**src/rtl/glow_scrub_ctrl_if.sv**
```systemverilog
// Host/pin bundle for glow_scrub_ctrl: host request/response plus LED drive and phototransistor sense.
// The slave modport is the controller side; the master modport is the host plus the glow cell pins.
interface glow_scrub_ctrl_if;
    logic       req_write;
    logic       req_read;
    logic [7:0] wdata;
    logic [7:0] rdata;
    logic       done;
    logic       busy;
    logic       refresh_active;
    logic [7:0] glow_leds;
    logic [7:0] glow_value;

    modport master (
        output req_write, req_read, wdata, glow_value,
        input  rdata, done, busy, refresh_active, glow_leds
    );

    modport slave (
        input  req_write, req_read, wdata, glow_value,
        output rdata, done, busy, refresh_active, glow_leds
    );
endinterface

```
**src/rtl/glow_scrub_ctrl.sv**
```systemverilog
// Glow-cell sequencer: host read/write into timed DARK/SETTLE/SAMPLE/CHARGE phases; GLOW_REFRESH_EN adds periodic refresh.
// Latency: read SETTLE+2, write CHARGE+1 (+DECAY when ones must fade); requests are only seen while busy is low.
module glow_scrub_ctrl #(
    parameter int unsigned CHARGE_CYCLES    = 1000000,
    parameter int unsigned DECAY_CYCLES     = 4000000,
    parameter int unsigned SETTLE_CYCLES    = 1000,
    parameter int unsigned REFRESH_INTERVAL = 8000000
) (
    input  logic             clk,
    input  logic             reset,
    glow_scrub_ctrl_if.slave bus
);

    // Phase counter reload value: N-1, with 0 and 1 both meaning a single cycle.
    function automatic logic [23:0] ld_val(input int unsigned n);
        return (n <= 1) ? 24'd0 : 24'(n - 1);
    endfunction

    localparam logic [23:0] CHARGE_LD = ld_val(CHARGE_CYCLES);
    localparam logic [23:0] DECAY_LD  = ld_val(DECAY_CYCLES);
    localparam logic [23:0] SETTLE_LD = ld_val(SETTLE_CYCLES);

    typedef enum logic [2:0] {S_IDLE, S_DARK, S_SETTLE, S_SAMPLE, S_CHARGE} state_t;
    typedef enum logic [1:0] {OP_WR, OP_RD, OP_RF} op_t;

    state_t      r_state, w_state_nxt;
    op_t         r_op, w_op_nxt;
    logic [23:0] r_cnt, w_cnt_nxt;
    logic        w_wr_acc;
    logic        w_rf_pend;
    logic [7:0]  r_wdata, r_shadow, r_rdata;
    logic        r_done;
    logic [7:0]  r_gv_s1, r_gv_s2;

`ifdef GLOW_REFRESH_EN
    localparam logic [23:0] RF_LAST = ld_val(REFRESH_INTERVAL);

    logic [23:0] r_rf_tmr;
    logic        r_rf_pend;
    logic        w_rf_hit;

    assign w_rf_hit = (r_rf_tmr == RF_LAST);

    // A hit wins over the clear so a timer expiry during a refresh queues exactly one more.
    always_ff @(posedge clk) begin
        if (reset) begin
            r_rf_tmr  <= '0;
            r_rf_pend <= 1'b0;
        end else begin
            r_rf_tmr <= w_rf_hit ? 24'd0 : r_rf_tmr + 24'd1;
            if (w_rf_hit)
                r_rf_pend <= 1'b1;
            else if (r_state == S_IDLE)
                r_rf_pend <= 1'b0;
        end
    end

    assign w_rf_pend = r_rf_pend;
`else
    assign w_rf_pend = 1'b0;
`endif

    always_ff @(posedge clk) begin
        if (reset) begin
            r_state <= S_IDLE;
            r_cnt   <= '0;
            r_op    <= OP_WR;
        end else begin
            r_state <= w_state_nxt;
            r_cnt   <= w_cnt_nxt;
            r_op    <= w_op_nxt;
        end
    end

    always_comb begin
        w_state_nxt = r_state;
        w_cnt_nxt   = r_cnt;
        w_op_nxt    = r_op;
        w_wr_acc    = 1'b0;
        case (r_state)
            S_IDLE: begin
                if (w_rf_pend) begin
                    w_op_nxt    = OP_RF;
                    w_state_nxt = S_SETTLE;
                    w_cnt_nxt   = SETTLE_LD;
                end else if (bus.req_write) begin
                    w_wr_acc = 1'b1;
                    w_op_nxt = OP_WR;
                    // Stored ones that the new value clears must fade before recharging.
                    if ((r_shadow & ~bus.wdata) != 8'd0) begin
                        w_state_nxt = S_DARK;
                        w_cnt_nxt   = DECAY_LD;
                    end else begin
                        w_state_nxt = S_CHARGE;
                        w_cnt_nxt   = CHARGE_LD;
                    end
                end else if (bus.req_read) begin
                    w_op_nxt    = OP_RD;
                    w_state_nxt = S_SETTLE;
                    w_cnt_nxt   = SETTLE_LD;
                end
            end
            S_DARK: begin
                if (r_cnt == 24'd0) begin
                    w_state_nxt = S_CHARGE;
                    w_cnt_nxt   = CHARGE_LD;
                end else begin
                    w_cnt_nxt = r_cnt - 24'd1;
                end
            end
            S_SETTLE: begin
                if (r_cnt == 24'd0)
                    w_state_nxt = S_SAMPLE;
                else
                    w_cnt_nxt = r_cnt - 24'd1;
            end
            S_SAMPLE: begin
                if (r_op == OP_RF) begin
                    w_state_nxt = S_CHARGE;
                    w_cnt_nxt   = CHARGE_LD;
                end else begin
                    w_state_nxt = S_IDLE;
                end
            end
            S_CHARGE: begin
                if (r_cnt == 24'd0)
                    w_state_nxt = S_IDLE;
                else
                    w_cnt_nxt = r_cnt - 24'd1;
            end
            default: w_state_nxt = S_IDLE;
        endcase
    end

    always_ff @(posedge clk) begin
        if (reset) begin
            r_gv_s1  <= '0;
            r_gv_s2  <= '0;
            r_wdata  <= '0;
            r_shadow <= '0;
            r_rdata  <= '0;
            r_done   <= 1'b0;
        end else begin
            r_gv_s1 <= bus.glow_value;
            r_gv_s2 <= r_gv_s1;
            r_done  <= 1'b0;
            if (w_wr_acc)
                r_wdata <= bus.wdata;
            if (r_state == S_SAMPLE) begin
                if (r_op == OP_RF) begin
                    r_shadow <= r_gv_s2;
                end else begin
                    r_rdata <= r_gv_s2;
                    r_done  <= 1'b1;
                end
            end
            if (r_state == S_CHARGE && r_cnt == 24'd0 && r_op == OP_WR) begin
                r_shadow <= r_wdata;
                r_done   <= 1'b1;
            end
        end
    end

    always_comb begin
        bus.busy      = (r_state != S_IDLE);
        bus.glow_leds = 8'd0;
        if (r_state == S_CHARGE)
            bus.glow_leds = (r_op == OP_RF) ? r_shadow : r_wdata;
`ifdef GLOW_REFRESH_EN
        bus.refresh_active = (r_op == OP_RF) && (r_state != S_IDLE);
`else
        bus.refresh_active = 1'b0;
`endif
    end

    assign bus.rdata = r_rdata;
    assign bus.done  = r_done;

endmodule

```
**src/flat_wrapper.sv**
```systemverilog
// flat-port wrapper written by rule: the top's interface ports become plain ports
module glow_scrub_ctrl_flat 
#(
    parameter int unsigned CHARGE_CYCLES    = 1000000,
    parameter int unsigned DECAY_CYCLES     = 4000000,
    parameter int unsigned SETTLE_CYCLES    = 1000,
    parameter int unsigned REFRESH_INTERVAL = 8000000
)
  (clk, reset, bus_req_write, bus_req_read, bus_wdata, bus_glow_value, bus_rdata, bus_done, bus_busy, bus_refresh_active, bus_glow_leds);
  glow_scrub_ctrl_if bus_i ();
  input  logic clk;
  input  logic reset;
  input wire logic [$bits(bus_i.req_write)-1:0] bus_req_write;
  input wire logic [$bits(bus_i.req_read)-1:0] bus_req_read;
  input wire logic [$bits(bus_i.wdata)-1:0] bus_wdata;
  input wire logic [$bits(bus_i.glow_value)-1:0] bus_glow_value;
  output wire logic [$bits(bus_i.rdata)-1:0] bus_rdata;
  output wire logic [$bits(bus_i.done)-1:0] bus_done;
  output wire logic [$bits(bus_i.busy)-1:0] bus_busy;
  output wire logic [$bits(bus_i.refresh_active)-1:0] bus_refresh_active;
  output wire logic [$bits(bus_i.glow_leds)-1:0] bus_glow_leds;
  assign bus_i.req_write = bus_req_write;
  assign bus_i.req_read = bus_req_read;
  assign bus_i.wdata = bus_wdata;
  assign bus_i.glow_value = bus_glow_value;
  assign bus_rdata = bus_i.rdata;
  assign bus_done = bus_i.done;
  assign bus_busy = bus_i.busy;
  assign bus_refresh_active = bus_i.refresh_active;
  assign bus_glow_leds = bus_i.glow_leds;
  glow_scrub_ctrl #(.CHARGE_CYCLES(CHARGE_CYCLES), .DECAY_CYCLES(DECAY_CYCLES), .SETTLE_CYCLES(SETTLE_CYCLES), .REFRESH_INTERVAL(REFRESH_INTERVAL)) u_core (.clk(clk), .reset(reset), .bus(bus_i));
endmodule
```
**config.mk**
```make
export PLATFORM = asap7
export DESIGN_NAME = glow_scrub_ctrl_flat
export DESIGN_NICKNAME = d
export VERILOG_FILES = /design/src/rtl/glow_scrub_ctrl_if.sv /design/src/rtl/glow_scrub_ctrl.sv /design/src/flat_wrapper.sv
export SDC_FILE = /design/constraint.sdc
export NUM_CORES = 1
export LEC_CHECK = 0
export BUFFER_PORTS_ARGS = -buffer_cell BUFx2_ASAP7_75t_R
export CORE_MARGIN = 1.2
export CORE_UTILIZATION = 40
export CORNER = WC
export CTS_BUF_LIST = BUFx4_ASAP7_75t_R
export CTS_CLUSTER_SIZE = 24
export DETAILED_ROUTE_END_ITERATION = 8
export PLACE_DENSITY = 0.57
export SETUP_SLACK_MARGIN = 15.0
export SLEW_MARGIN = 20
export SYNTH_ARGS = -nofsm -noshare
export SYNTH_HDL_FRONTEND = slang
export SYNTH_SLANG_ARGS = --single-unit
export TNS_END_PERCENT = 1
```
**constraint.sdc**
```tcl
# times in ps, capacitances in fF
create_clock -name clk -period 1056 [get_ports clk]
set_input_delay 211.2 -clock clk [delete_from_list [all_inputs] [get_ports clk]]
set_output_delay 211.2 -clock clk [all_outputs]
set_load 2 [all_outputs]
```
==> flow_summary.json, run 1 <==
{
  "status": "finished, final reports clean",
  "cts_root_buffer": "BUFx4",
  "critPathArrivalTime_ps": 438,
  "first_iter_violations": 120,
  "remaining_drc_errors": 0,
  "critical_path.slowest_cell": "DFFHQNx1",
  "netlist_instances": 454,
  "vias": 3887,
  "seq_area_frac_synth_pct": 34.2,
  "viasPerCell": 7.28,
  "dieHeight_um": 14.5,
  "yosysWarnings": 1,
  "final_common_cell": "DFFHQNx1",
  "cts_setup_buffers": 0,
  "antennaDiodeCount": 0,
  "cts_hold_buffers": 0,
  "ys_ff_latch": 69,
  "power.share.sequential_pct": 34.7,
  "r2r_start": "u_core.r_state[2]$_SDFFE_PP0P_",
  "core-area_um2": 143,
  "crit_required_ps": 845,
  "fmax_mhz": 1540,
  "tns_ps": 0,
  "io_buffers": 37,
  "powerDensity_nw_per_um2": 4750,
  "area_growth_pct": 1.26,
  "grt_pass1_wl_um": 1800,
  "drive_above_1_share_pct": 37.0,
  "combPwrFrac_pct": 52.3,
  "cts_buffer_depth": 2,
  "grt_max_degree": 50,
  "htree_levels": 3,
  "p_sw_share_pct": 41.3,
  "wl_per_cell_um": 2.13,
  "fin_skew_ps": 6.71,
  "worst_slack_ps": 407,
  "hold_viol": 0,
  "cp_slowest_stage_delay_ps": 140,
  "critPathKind": "reg2out",
  "numClockSinks": 69,
  "grt_use_total_pct": 6.78,
  "clkPwrFrac_pct": 13.0,
  "dieArea_um2": 211,
  "crit_buf_inv": 2,
  "reg2reg_depth": 6,
  "nets": 461,
  "r2r_end": "u_core.r_cnt[9]$_SDFFE_PP0P_",
  "critPathTopFamily": "flip-flops",
  "startpoint_type": "flop",
  "min_period_over_period_pct": 61.5,
  "hpwlAfterDp_um": 802,
  "path_clk_slew_ps": 35,
  "reg2reg_setup_slack_ps": 527,
  "end_kind": "primary output",
  "syn_nets": 474,
  "ant_nets": 0,
  "critPathMaxFanout": 12,
  "crit_chain": "INVx1, AND3x1, BUFx2",
  "relSlewSlack_pct": 29.1,
  "syn_area_um2": 58.8,
  "place_ws_ps": 469,
  "grt_pass1_vias": 3572,
  "clk_latency_ps": 93,
  "hp-class": "reg2reg",
  "syn_area_per_cell_um2": 0.130,
  "cts_tree": "built",
  "ctsResizeCount": 0,
  "setup_viol": 0,
  "timing.final.max_slew_violations": 0,
  "wirelength_um": 1140,
  "intPower_w": 0.000165,
  "place_congestion": 0.570,
  "final_cell_mix": "DFFHQNx1, NAND2x1, BUFx2, OA211x2, INVx1",
  "p_leak_nw": 690,
  "synth_cell_types": 40,
  "power.switching_w": 0.000117,
  "crit_end": "bus_glow_leds[0]",
  "cap_violations": 0,
  "grt_remaining_overflow": 0,
  "rsz0062_at_grt": "false",
  "tightestPinTransition_ps": 227,
  "path_depth": 3,
  "crit_start": "u_core.r_state[2]$_SDFFE_PP0P_",
  "irDropWorstVdd_mv": 0.988,
  "drt-pass1-iter-count": 4,
  "min_period_ps": 649,
  "cts_inserted_buffers": 9,
  "rows": 44,
  "pin_count": 39,
  "start_util_pct": 41.1,
  "chipWidth_um": 14.5
}
[synthesized netlist by cell type]
| cell | number | share of area (%) |
|---|---|---|
| AO211x2 | 1 | 0.40 |
| INVx4 | 1 | 0.15 |
| OA33x2 | 1 | 0.25 |
| OAI22x1 | 4 | 0.99 |
| AO221x1 | 5 | 1.2 |
| AND3x4 | 1 | 0.35 |
| AND4x1 | 12 | 2.1 |
| XNOR2x2 | 1 | 0.27 |
| OAI21x1 | 6 | 1.2 |
| AND4x2 | 4 | 0.79 |
| AND5x1 | 2 | 0.40 |
| BUFx12f | 1 | 0.45 |
| OA22x2 | 5 | 1.2 |
| AO21x1 | 28 | 4.2 |
| NAND3x1 | 3 | 0.82 |
| AOI21x1 | 10 | 2.0 |
| OA31x2 | 2 | 0.74 |
| AND5x2 | 4 | 2.0 |
| OA21x2 | 10 | 1.7 |
| OR3x1 | 5 | 0.74 |
| DFFHQNx1 | 69 | 34 |
| NAND2x1 | 41 | 6.1 |
| NOR2x1 | 17 | 2.5 |
| INVx1 | 36 | 2.7 |
| AOI221x1 | 3 | 1.0 |
| AO32x1 | 6 | 1.2 |
| OR2x2 | 14 | 2.1 |
| OA211x2 | 37 | 7.3 |
| BUFx3 | 12 | 1.8 |
| AND3x2 | 1 | 0.17 |
| OR4x1 | 4 | 0.69 |
| AND2x2 | 22 | 3.3 |
| MAJx2 | 1 | 0.22 |
| TIELOx1 | 1 | 0.074 |
| AOI211x1 | 2 | 0.59 |
| AO31x2 | 3 | 1.2 |
| BUFx2 | 33 | 4.1 |
| AND3x1 | 26 | 3.9 |
| AOI22x1 | 2 | 0.50 |
| BUFx6f | 18 | 4.5 |
[layer usage]
metal	vias to the layer above	GRT usage (%)	part of all wire (%)	routed length (µm)
M1	1543	-	-	-
M2	2097	15.6	41	471
M3	212	12.8	47	533
M4	35	2.62	8.9	101
M5	0	2.09	2.9	33
M6	0	0	0	0
M7	-	0	0	0
[cells by family (layout without fill, tap and decap cells)]
kind of cell             count (synthesis)  in the layout  synth area share (%)
other                                    1              1                0.0743
flip-flops                              69             69                  34.2
AO/OA/AOI/OAI                          125            125                  25.8
buffers and inverters                  101             93                  13.6
adder cells (fa/ha/maj)                  1              1                 0.223
AND/OR/NAND/NOR                        156            156                  25.9
XOR/XNOR                                 1              1                 0.273
[registers in the layout, summed over array words and instances, names as in the netlist]
name              cells
u_core.r_gv_s2        8
u_core.r_state        3
u_core.bus.done       1
u_core.bus.rdata      8
u_core.r_shadow       8
u_core.r_gv_s1        8
u_core.r_cnt         24
u_core.r_op           1
u_core.r_wdata        8
[power groups by stage]
stage	clock [W]	combinational [W]	sequential, W
global placement	0	0.000146	0.000101
finish	0.0000367	0.000148	0.0000984
CTS	0.0000375	0.000147	0.0000983
global route	0.0000395	0.000155	0.0000995
detailed placement	0	0.000147	0.000101
floorplan	0	0.000149	0.0000958
[how the worst min path moves through the flow]
| stage | cells past startpoint | endpoint | from | slack (ps) |
|---|---|---|---|---|
| floorplan | 1 | u_core.r_gv_s2[7]$_SDFF_PP0_ | u_core.r_gv_s1[7]$_SDFF_PP0_ | 72 |
| global placement | 1 | u_core.r_gv_s2[4]$_SDFF_PP0_ | u_core.r_gv_s1[4]$_SDFF_PP0_ | 72 |
| detailed placement | 1 | u_core.r_gv_s2[1]$_SDFF_PP0_ | u_core.r_gv_s1[1]$_SDFF_PP0_ | 72 |
| CTS | 1 | u_core.r_gv_s2[1]$_SDFF_PP0_ | u_core.r_gv_s1[1]$_SDFF_PP0_ | 68 |
| global route | 1 | u_core.r_gv_s2[2]$_SDFF_PP0_ | u_core.r_gv_s1[2]$_SDFF_PP0_ | 70 |
| finish | 1 | u_core.r_gv_s2[3]$_SDFF_PP0_ | u_core.r_gv_s1[3]$_SDFF_PP0_ | 67 |
[metrics by stage]
step / area, µm² / instances / util [%] / hold slack (ps) / power, W
CTS: 59.3 / 532 / 41.4 / 67.5 / 0.000283
global placement: 57.9 / 516 / 40.4 / 71.7 / 0.000247
finish: 59.6 / 534 / 41.7 / 67.3 / 0.000283
global route: 59.6 / 534 / 41.7 / 69.9 / 0.000294
floorplan: 58.8 / 454 / - / 71.7 / 0.000245
detailed placement: 57.9 / 516 / 40.4 / 72.0 / 0.000248
[area by class of cell]
type	instances	area [µm²]
inverter	37	1.68
tap	88	2.57
clock inverter	7	0.525
clock buffer	9	0.919
timing repair buffer	40	3.06
sequential	69	20.1
fill	729	83.5
multi-input combinational	283	30.7
tie	1	0.0437
No activity file was read; power rests on OpenSTA's default activity.
==> run 2: changes to the inputs <==
--- a/config.mk
+++ b/config.mk
@@ -5,6 +5,7 @@
 export SDC_FILE = /design/constraint.sdc
 export NUM_CORES = 1
 export LEC_CHECK = 0
+export ABC_AREA = 1
 export BUFFER_PORTS_ARGS = -buffer_cell BUFx2_ASAP7_75t_R
 export CORE_MARGIN = 1.2
 export CORE_UTILIZATION = 40
==> constraint.sdc (replaced) <==
# times in ps, capacitances in fF
create_clock -name clk -period 667 [get_ports clk]
set_input_delay 133.4 -clock clk [delete_from_list [all_inputs] [get_ports clk]]
set_output_delay 133.4 -clock clk [all_outputs]
set_load 2 [all_outputs]
==> run 2 against run 1 <==
Effect of this change:
- largest cell class unchanged
- final cell count increased by 6.6%
- non-clock buffer count decreased by 1
- critical endpoint is now bus_glow_leds[2]
- global-route usage decreased by 0.70 points
- sequential power increased by 55%
- critical path type unchanged
==> flow_summary.json, run 2 <==
{
  "status": "finished, final reports clean",
  "remaining_drc_errors": 0,
  "io_buffers": 37,
  "grt_pass1_vias": 3312,
  "cts_hold_buffers": 0,
  "cts_inserted_buffers": 9,
  "regMostFlops": "u_core.r_cnt",
  "final_common_cell": "DFFHQNx1",
  "synth-main-ff-cell": "DFFHQNx1",
  "cap_violations": 0,
  "yosys.area_share.adder_pct": 0.232,
  "p_leak_nw": 723,
  "final_cell_mix": "DFFHQNx1, NOR2x1, NAND2x1, INVx1, BUFx2",
  "r2r_start": "u_core.r_cnt[13]$_SDFFE_PP0P_",
  "yosysTopAreaCellShare_pct": 35.6,
  "synth-compound-area-share_pct": 20.5,
  "yosys.area_share.simple_pct": 33.8,
  "place_congestion": 0.537,
  "power.switching_w": 0.000199,
  "pin_count": 39,
  "cts_root_buffer": "BUFx4",
  "synthTopCellsByArea": "DFFHQNx1, NOR2x1, NAND2x1",
  "hp-start": "bus_glow_value[0]",
  "wl_m2_um": 451,
  "hp-class": "in2reg",
  "largest_reg_flops": 24,
  "ant_nets": 0,
  "route.m3.wl_um": 441,
  "critPathMaxFanout": 9,
  "syn_nets": 475,
  "wl_per_cell_um": 1.72,
  "dieHeight_um": 14.3,
  "critPathArrivalTime_ps": 415,
  "chipWidth_um": 14.3,
  "cts_setup_buffers": 0,
  "synth_common_cells": "DFFHQNx1, NOR2x1, NAND2x1, INVx1, AND2x2",
  "nets": 498,
  "yosys.cell_count.top_type": "DFFHQNx1",
  "synth_cell_types": 27,
  "syn_area_um2": 56.4,
  "timing.final.max_slew_violations": 0,
  "vias": 3510,
  "critPathKind": "reg2out",
  "clk_latency_ps": 95,
  "crit_required_ps": 534,
  "seq_area_frac_synth_pct": 35.6,
  "powerDensity_nw_per_um2": 7270,
  "power.share.sequential_pct": 34.3,
  "intPower_w": 0.000247,
  "start_util_pct": 41.1,
  "yosys.area_share.xor_xnor_pct": 1.99,
  "setup_viol": 0,
  "area_growth_pct": 8.78,
  "grt_remaining_overflow": 0,
  "synthArstFlopShare_pct": 0,
  "place_ws_ps": 162,
  "crit_start": "u_core.r_state[1]$_SDFFE_PP0P_",
  "first_iter_violations": 49,
  "hpwlAfterDp_um": 730,
  "grt_max_degree": 39,
  "fill_cells": 670,
  "grt_pass1_wl_um": 1590,
  "cts_buffer_depth": 2,
  "synth_comb_area_leader": "simple AND/OR/NAND/NOR gates",
  "tns_ps": 0,
  "core-area_um2": 137,
  "relSlewSlack_pct": 34.5,
  "syn_area_per_cell_um2": 0.124,
  "yosysWarnings": 1,
  "fin_skew_ps": 7.00,
  "rsz0062_at_grt": "false",
  "irDropWorstVdd_mv": 1.92,
  "wirelength_um": 981,
  "rows": 43,
  "netlist_instances": 455,
  "antennaDiodeCount": 0,
  "grt_use_total_pct": 6.08,
  "htree_levels": 3,
  "combPwrFrac_pct": 51.0,
  "p_sw_share_pct": 44.5,
  "min_period_ps": 549,
  "hold_viol": 0,
  "viasPerCell": 6.17,
  "cts_tree": "built",
  "path_clk_slew_ps": 41,
  "wl_m4_um": 51,
  "min_period_over_period_pct": 82.3,
  "drt-pass1-iter-count": 4,
  "clkPwrFrac_pct": 14.7,
  "synth_top_area_cell": "DFFHQNx1",
  "fin_util_pct": 44.7,
  "end_kind": "primary output",
  "numClockSinks": 69,
  "fmax_mhz": 1820,
  "dieArea_um2": 204,
  "ctsResizeCount": 0,
  "startpoint_type": "flop",
  "ys_ff_latch": 69,
  "routed.top_layer": "M5",
  "drive_above_1_share_pct": 34.8,
  "tightestPinTransition_ps": 210,
  "worst_slack_ps": 118
}
run 2: path summary, 6_finish.rpt:
path                                  end  slack (ps)  cells past startpoint
max                      bus_glow_leds[2]         118                      4
min          u_core.r_gv_s1[0]$_SDFF_PP0_          64                      2
max reg2reg  u_core.r_cnt[7]$_SDFFE_PP0P_         165                      9
min reg2reg  u_core.r_gv_s2[1]$_SDFF_PP0_          68                      1
run 2: area by class of cell:
| type | count | area [µm²] | share of cell area, % |
|---|---|---|---|
| multi-input cells | 311 | 31.9 | 52.0 |
| flip-flops and latches | 69 | 20.1 | 32.8 |
| repair buffers | 39 | 2.84 | 4.63 |
| well taps | 86 | 2.51 | 4.08 |
| inverters | 47 | 2.13 | 3.47 |
| clock inverters | 7 | 0.933 | 1.52 |
| clock buffers | 9 | 0.919 | 1.50 |
| tie cells | 1 | 0.0437 | 0.0712 |
run 2: power groups by stage:
stage	logic (W)	clock network, W	registers (W)
after CTS	0.000229	0.0000670	0.000153
after global placement	0.000228	0	0.000158
final	0.000228	0.0000655	0.000153
after global routing	0.000240	0.0000706	0.000155
after detailed placement	0.000229	0	0.000158
after floorplan	0.000211	0	0.000152
run 2: layer usage:
layer / track usage, % / vias up
M1: - / 1482
M2: 14.4 / 1859
M3: 11.2 / 135
M4: 1.54 / 34
M5: 2.58 / 0
M6: 0 / 0
M7: 0 / -
run 2: metrics by stage:
step | power, W | cells | hold slack [ps] | area, µm²
2_1_floorplan | 0.000363 | 455 | 71.6 | 56.4
3_3_place_gp | 0.000385 | 553 | 72.2 | 59.5
6_report | 0.000447 | 569 | 63.6 | 61.4
4_1_cts | 0.000450 | 569 | 61.0 | 61.4
5_1_grt | 0.000466 | 569 | 56.7 | 61.4
3_5_place_dp | 0.000387 | 553 | 72.1 | 59.5
run 2: logic make-up after synthesis:
logic type,after synthesis
adders and majority gates,1
and+or+nand+nor,195
AOI/OAI and AO/OA,108
xor gates and xnor gates,7
other,1
DFF,69
buffers and inverters,74
run 2: critical path: stages (launching register included):
cell      delay [ps]
DFFHQNx1         129
NAND2x2           47
NOR2x1            59
AND2x2            52
BUFx2             33
